==> src/rtl/floor_request_latch.sv <==
// floor_request_latch
//   Turns raw floor-call buttons into the pending-request mask shown by the
//   VGA path. Buttons are synchronized, debounced on a slow sample tick, and
//   latched as request bits until the elevator controller reports the floor
//   as serviced.
// Ports:
//   clk, rst     : clock, synchronous active-high reset
//   buttons      : raw asynchronous call buttons (active-high)
//   clear_en     : one-cycle strobe, floor clear_floor has been serviced
//   clear_floor  : serviced floor index (values >= FLOORS are ignored)
//   destination  : pending request mask, bit i = floor i
//   req_valid    : any request pending
//   next_floor   : lowest pending floor index, 0 when none
//   req_pulse    : one-cycle strobe when a new request bit is set

// Per-button synchronizer + debouncer. acc_o flags a newly accepted press
// for the cycle whose edge commits it.
module floor_request_lane (
  input  logic clk,
  input  logic rst,
  input  logic btn_i,
  input  logic tick_i,
  output logic acc_o
);
  logic sync1_q, sync2_q, samp_q, stable_q;

  // Pressed level seen on this tick and the previous one, not yet debounced high.
  assign acc_o = tick_i & sync2_q & samp_q & ~stable_q;

  always_ff @(posedge clk) begin
    if (rst) begin
      sync1_q  <= 1'b0;
      sync2_q  <= 1'b0;
      samp_q   <= 1'b0;
      stable_q <= 1'b0;
    end else begin
      sync1_q <= btn_i;
      sync2_q <= sync1_q;
      if (tick_i) begin
        samp_q <= sync2_q;
        if (sync2_q == samp_q) stable_q <= sync2_q;
      end
    end
  end
endmodule

module floor_request_latch #(
  parameter int FLOORS          = 16,
  parameter int FLOOR_W         = $clog2(FLOORS),
  parameter int DEBOUNCE_CYCLES = 50000,
  parameter int CNT_W           = 16
) (
  input  logic               clk,
  input  logic               rst,
  input  logic [FLOORS-1:0]  buttons,
  input  logic               clear_en,
  input  logic [FLOOR_W-1:0] clear_floor,
  output logic [FLOORS-1:0]  destination,
  output logic               req_valid,
  output logic [FLOOR_W-1:0] next_floor,
  output logic               req_pulse
);
  localparam logic [CNT_W-1:0]   TICK_AT   = CNT_W'(DEBOUNCE_CYCLES - 1);
  localparam logic [FLOOR_W:0]   FLOORS_LIM = (FLOOR_W + 1)'(FLOORS);

  logic [CNT_W-1:0]  cnt_q, cnt_d;
  logic              tick;
  logic [FLOORS-1:0] acc, clr_mask;
  logic [FLOORS-1:0] dest_q, dest_d;
  logic              pulse_q, pulse_d;

  // Sample-tick prescaler: exactly one tick per DEBOUNCE_CYCLES clocks.
  assign tick  = (cnt_q == TICK_AT);
  assign cnt_d = tick ? '0 : cnt_q + 1'b1;

  for (genvar i = 0; i < FLOORS; i++) begin : g_lane
    floor_request_lane u_lane (
      .clk    (clk),
      .rst    (rst),
      .btn_i  (buttons[i]),
      .tick_i (tick),
      .acc_o  (acc[i])
    );
  end

  // Out-of-range clear indices decode to an empty mask.
  always_comb begin
    clr_mask = '0;
    if (clear_en && ({1'b0, clear_floor} < FLOORS_LIM)) begin
      for (int i = 0; i < FLOORS; i++)
        if (clear_floor == FLOOR_W'(i)) clr_mask[i] = 1'b1;
    end
  end

  // Set beats clear on a collision; the pulse only reports bits that were 0.
  assign dest_d  = (dest_q & ~clr_mask) | acc;
  assign pulse_d = |(acc & ~dest_q);

  always_ff @(posedge clk) begin
    if (rst) begin
      cnt_q   <= '0;
      dest_q  <= '0;
      pulse_q <= 1'b0;
    end else begin
      cnt_q   <= cnt_d;
      dest_q  <= dest_d;
      pulse_q <= pulse_d;
    end
  end

  // Lowest-index priority encoder: scan downward so the lowest set bit wins.
  always_comb begin
    next_floor = '0;
    for (int i = FLOORS - 1; i >= 0; i--)
      if (dest_q[i]) next_floor = FLOOR_W'(i);
  end

  assign destination = dest_q;
  assign req_valid   = |dest_q;
  assign req_pulse   = pulse_q;
endmodule

==> config.mk <==
export PLATFORM = ihp-sg13g2
export DESIGN_NAME = floor_request_latch
export DESIGN_NICKNAME = d
export VERILOG_FILES = /design/src/rtl/floor_request_latch.sv
export SDC_FILE = /design/constraint.sdc
export NUM_CORES = 1
export LEC_CHECK = 0
export ABC_AREA = 1
export BUFFER_PORTS_ARGS = -buffer_cell sg13g2_buf_2
export CAP_MARGIN = 10
export CORE_MARGIN = 20
export CORE_UTILIZATION = 50
export DETAILED_ROUTE_END_ITERATION = 10
export PLACE_DENSITY = 0.71
export SLEW_MARGIN = 20
export SYNTH_ARGS = -nofsm -noshare
export SYNTH_HDL_FRONTEND = slang
export SYNTH_HIERARCHICAL = 1
export SYNTH_SLANG_ARGS = --single-unit
==> constraint.sdc <==
create_clock -name clk -period 10.5 [get_ports clk]
set_clock_uncertainty 0.1 [all_clocks]
set_input_delay 2.625 -clock clk [delete_from_list [all_inputs] [get_ports clk]]
set_output_delay 2.625 -clock clk [all_outputs]
set_load 0.01 [all_outputs]
==> flow_summary.json, run 1 <==
{
  "status": "complete, but fails checks",
  "violations": "max-fanout violations",
  "r2r-start": "cnt_q[2]",
  "num-fill-cells": 872,
  "slowest_stage": "dfrbpq_1",
  "rr_worst_depth": 15,
  "clkSlewWorstSetupHoldPaths_ns": 0.04,
  "hp-start": "g_lane[4].u_lane/sync1_q",
  "worst-path-stages": 13,
  "vias_per_cell": 5.05,
  "dieArea_mm2": 0.0283,
  "ys_ff_latch": 97,
  "route.metal4.wl_um": 598,
  "crit_required_ns": 7.78,
  "grt_pass1_vias": 3527,
  "cts_tree": "built",
  "hold_buffers": 0,
  "nWellTaps": 0,
  "drive_gt1_frac": 0.145,
  "whs_endpoint": "g_lane[4].u_lane/sync2_q",
  "yosys.area_share.simple": 0.292,
  "cts_resized": 0,
  "postPlaceCellArea_mm2": 0.00935,
  "cts_buffers": 17,
  "cts_max_level": 4,
  "avgSynthCellArea_um2": 15.8,
  "power.leakage_uw": 0.423,
  "wl_um": 12900,
  "worstSkewPairLatency_ns": 0.33,
  "netlist_area_mm2": 0.00824,
  "post-cts-setup-buffers": 0,
  "worst_pin_slew_ns": 0.524,
  "die_h_um": 168,
  "min_path_type": "reg -> reg",
  "fin_crit_ns": 4.12,
  "synth_cell_types": 20,
  "max_stage_delay_ns": 0.23,
  "rsz0062_at_grt": "no",
  "metal2Wirelength_um": 7130,
  "grt_overflow": 0,
  "first_pass_iters": 4,
  "grtUsageTotal": 0.0649,
  "endpoint_kind": "primary output",
  "hold_violations": 0,
  "maxCapViolCount": 0,
  "worstPathArrival_ns": 1.39,
  "worstSetupPathType": "reg -> out",
  "worstPathMaxFanout": 5,
  "postRouteAntennaNets": 0,
  "routedWlPerCell_um": 18.5,
  "cts_buffer_depth": 2,
  "ys_seq_area_frac": 0.577,
  "setup_viol": 0,
  "core_mm2": 0.0160,
  "slew_headroom": 0.791,
  "hpwlAfterDp_um": 10300,
  "min_period_over_period": 0.392,
  "ioPinCount": 45,
  "min_path_cells": 1,
  "postLayoutCellArea_mm2": 0.00982,
  "path_cells": "a21oi_1 > o21ai_1 > nand2_1 > nand2_1 > nand2_1 > nand2_1 > nand2_1 > nand2_1 > nand2_1 > nand2_1 > nand2_1 > a21oi_1 > buf_2",
  "fin_tns_setup_ns": 0,
  "finalMaxSlewViolations": 0,
  "cts_root_buffer": "buf_4",
  "r2r-end": "req_pulse",
  "synth_xor_area_frac": 0,
  "num_vias": 3513,
  "die_w_um": 168,
  "area_growth_pct": 19.2,
  "ir_drop_mv": 0.942,
  "drtIter0Drc": 200,
  "antenna_found_initial": 0,
  "wl_metal3_um": 5140,
  "synthMuxAreaShare": 0,
  "fmaxAchievable_mhz": 243,
  "num_rows": 33,
  "drv_fanout": 1,
  "path_common_cell": "nand2_1",
  "clock-sinks": 97,
  "grt_max_degree": 17,
  "gp_congestion": 0.498,
  "power_density_mw_per_mm2": 75.3,
  "crit_buf_inv": 1,
  "yosys_warnings": 19,
  "initial_utilization": 0.515,
  "grt_pass1_wl_um": 21100,
  "diodes": 0,
  "cp-start-kind": "flop",
  "synth_compound_area_frac": 0.0672,
  "ff2ff_setup_slack_ns": 7.89,
  "nNetsFinal": 705,
  "layout_common_cells": "97 x dfrbpq_1, 97 x tiehi, 81 x inv_1",
  "drc": 0,
  "synth_comb_area_leader": "simple AND/OR/NAND/NOR gates",
  "portBuffers": 44,
  "syn_inst": 521,
  "cp_top_family": "simple AND/OR/NAND/NOR gates"
}
## stage by stage
stage	total power [uW]	hold slack, ns	setup slack (ns)	instances	utilization
after floorplan	524	0.143	6.87	601	-
after global placement	531	0.148	6.77	663	0.585
after CTS	745	0.160	6.37	695	0.614
final	739	0.158	6.38	695	0.614
after global routing	762	0.166	6.24	695	0.614
after detailed placement	532	0.150	6.74	663	0.585
## state kept, by name, summed over array words and instances (netlist names)
signal / flops
cnt_q: 16
destination: 16
g_lane.u_lane/samp_q: 16
g_lane.u_lane/stable_q: 16
g_lane.u_lane/sync1_q: 16
g_lane.u_lane/sync2_q: 16
req_pulse: 1
## cell families (layout without fill, tap and decap cells)
kind of cell,count (synthesis),after routing
buf+inv,70,164
flops,97,97
other cells,17,97
simple gates,277,277
compound gates,60,60
## cells in the mapped netlist
| cell type | n | area share |
|---|---|---|
| dfrbpq_1 | 97 | 0.58 |
| nor2_1 | 73 | 0.064 |
| inv_1 | 66 | 0.044 |
| nand2_1 | 58 | 0.051 |
| nor2b_1 | 52 | 0.057 |
| a21oi_1 | 36 | 0.040 |
| o21ai_1 | 19 | 0.021 |
| nand2_2 | 18 | 0.024 |
| nand2b_1 | 18 | 0.020 |
| nor2b_2 | 17 | 0.026 |
| tiehi | 17 | 0.015 |
| nor3_1 | 16 | 0.018 |
| nand3_1 | 15 | 0.017 |
| a22oi_1 | 5 | 0.0066 |
| nand4_1 | 4 | 0.0053 |
| buf_1 | 3 | 0.0026 |
| nor3_2 | 3 | 0.0059 |
| nor4_1 | 2 | 0.0026 |
| inv_8 | 1 | 0.0022 |
| nand2b_2 | 1 | 0.0018 |
## worst max-delay path by stage
stage / from / to / slack [ns]
after detailed placement: destination[15] / next_floor[0] / 6.74
after global routing: destination[14] / next_floor[0] / 6.24
after floorplan: cnt_q[2] / req_pulse / 6.87
after CTS: destination[15] / next_floor[0] / 6.37
final: destination[15] / next_floor[0] / 6.38
after global placement: destination[14] / next_floor[0] / 6.77
## metal layers
metal | global-route usage | part of all wire | vias to the layer above
Metal1 | - | - | 1936
Metal2 | 0.172 | 0.55 | 1489
Metal3 | 0.0953 | 0.40 | 88
Metal4 | 0.00145 | 0.046 | 0
Metal5 | 0 | 0 | -
## power by group
group | total, uW | switching [uW] | internal (uW)
sequential | 507 | 1.79 | 506
clock | 213 | 93.2 | 119
combinational | 19.3 | 12.1 | 7.20
## area by class of cell
cell class                 instances  area, um^2  area share
sequential                        97        4750       0.484
clock buffer                      17         392      0.0399
clock inverter                    15        81.6     0.00831
timing repair buffer              65         552      0.0562
inverter                          67         377      0.0384
multi-input combinational        337        2960       0.302
tie                               97         704      0.0717
Note: power is estimated with default switching activity, not from simulation.
==> inputs of run 2 (changes only) <==
==> constraint.sdc (replaced) <==
create_clock -name clk -period 3.87 [get_ports clk]
set_clock_uncertainty 0.1 [all_clocks]
set_input_delay 0.9675 -clock clk [delete_from_list [all_inputs] [get_ports clk]]
set_output_delay 0.9675 -clock clk [all_outputs]
set_load 0.01 [all_outputs]
==> flow_summary.json, run 2 (synthesized netlist as in run 1, its figures left out) <==
{
  "status": "complete, but fails checks",
  "violations": "max-fanout violations",
  "cts_buffers": 17,
  "crit_required_ns": 2.80,
  "p_sw_uw": 295,
  "swShare": 0.147,
  "clock-sinks": 97,
  "routedWlPerCell_um": 18.8,
  "core_mm2": 0.0160,
  "drv_fanout": 1,
  "area_growth_pct": 19.3,
  "cts_max_level": 4,
  "nNetsFinal": 706,
  "postRouteAntennaNets": 0,
  "power.leakage_uw": 0.417,
  "fin_crit_ns": 2.47,
  "power_density_mw_per_mm2": 204,
  "cts_tree": "built",
  "vias_per_cell": 5.03,
  "die_h_um": 168,
  "rsz0062_at_grt": "no",
  "fmaxAchievable_mhz": 405,
  "num_vias": 3501,
  "die_w_um": 168,
  "min_path_type": "reg -> reg",
  "place_ws_ns": 1.52,
  "cts_buffer_depth": 2,
  "dieArea_mm2": 0.0283,
  "seqPwrFrac": 0.685,
  "initial_utilization": 0.515,
  "comb_power_share": 0.026,
  "drtIter0Drc": 167,
  "grtUsageTotal": 0.0672,
  "cp-start-kind": "flop",
  "diodes": 0,
  "grt_pass1_wl_um": 21900,
  "hold_buffers": 0,
  "clkSlewWorstSetupHoldPaths_ns": 0.04,
  "antenna_found_initial": 0,
  "grt_max_degree": 17,
  "layout_common_cells": "97 x dfrbpq_1, 97 x tiehi, 81 x inv_1",
  "worstPathMaxFanout": 4,
  "drive_gt1_frac": 0.147,
  "gp_congestion": 0.510,
  "grt_pass1_vias": 3653,
  "worst_pin_slew_ns": 0.501,
  "nWellTaps": 0,
  "p_clk_frac": 0.289,
  "ir_drop_mv": 1.74,
  "worstPathArrival_ns": 1.40,
  "wl_um": 13100,
  "endpoint_kind": "primary output",
  "post-cts-setup-buffers": 0,
  "hpwlAfterDp_um": 10600,
  "num-fill-cells": 890,
  "hold_violations": 0,
  "fin_tns_setup_ns": 0,
  "portBuffers": 44,
  "slew_headroom": 0.800,
  "ioPinCount": 45,
  "cts_root_buffer": "buf_4",
  "intPower_uw": 1710,
  "maxCapViolCount": 0,
  "final_util": 0.615,
  "worstSkewPairLatency_ns": 0.34,
  "first_pass_iters": 4,
  "place_inst": 664,
  "finalMaxSlewViolations": 0,
  "num_rows": 33,
  "holdWs_ns": 0.158,
  "fin_ws_ns": 1.40,
  "grt_overflow": 0,
  "setup_viol": 0,
  "worstSetupPathType": "reg -> out",
  "layout.cells.non_filler": 696,
  "min_period_over_period": 0.637,
  "cts_resized": 0,
  "drc": 0
}
-- run 2: cell types whose count changed in the layout (fill, tap and decap cells not counted) --
cell   delta
buf_2     +1
-- run 2: cell type report --
| type | count | area [um^2] | area share |
|---|---|---|---|
| multi-input cells | 337 | 2960 | 0.301 |
| clock inverters | 15 | 81.6 | 0.00831 |
| inverters | 67 | 377 | 0.0384 |
| tie cells | 97 | 704 | 0.0716 |
| flip-flops and latches | 97 | 4750 | 0.483 |
| clock buffers | 17 | 392 | 0.0399 |
| repair buffers | 66 | 561 | 0.0570 |
-- run 2: routing by layer --
metal | track usage | vias to the layer above | wire length (um)
Metal3 | 0.101 | 42 | 5380
Metal1 | - | 1933 | -
Metal2 | 0.176 | 1526 | 7280
Metal5 | 0 | - | 0
Metal4 | 0.00145 | 0 | 446
-- run 2: stage by stage --
stage	power (uW)	cell area, um^2
after floorplan	1420	8820
after global placement	1440	9360
after detailed placement	1440	9360
after CTS	2030	9830
after global routing	2070	9830
final	2010	9830
-- run 2: critical path, cell delays in order, from the launching register on --
cell and delay [ns]:
dfrbpq_1 0.21, inv_1 0.06, a21oi_1 0.06, o21ai_1 0.09, nand2_1 0.06, nand2_1 0.04
nand2_1 0.05, nand2_1 0.04, nand2_1 0.05, nand2_1 0.04, nand2_1 0.06, nand2_1 0.04
nand2_1 0.05, a21oi_1 0.10, buf_2 0.12
-- run 2: final timing paths --
path / startpoint / end / slack, ns / cells after the start
worst max-delay path: destination[14] / next_floor[0] / 1.40 / 14
worst min-delay path: g_lane[2].u_lane/sync1_q / g_lane[2].u_lane/sync2_q / 0.16 / 1
worst max register to register: cnt_q[2] / req_pulse / 1.52 / 14
worst min register to register: g_lane[2].u_lane/sync1_q / g_lane[2].u_lane/sync2_q / 0.16 / 1
-- run 2: power by group through the flow --
stage | Sequential [uW] | Clock [uW] | Combinational (uW)
final | 1380 | 580 | 53.1
after global routing | 1380 | 637 | 61.2
after CTS | 1380 | 597 | 51.8
after detailed placement | 1390 | 0 | 51.7
after global placement | 1390 | 0 | 50.3
after floorplan | 1390 | 0 | 30.3
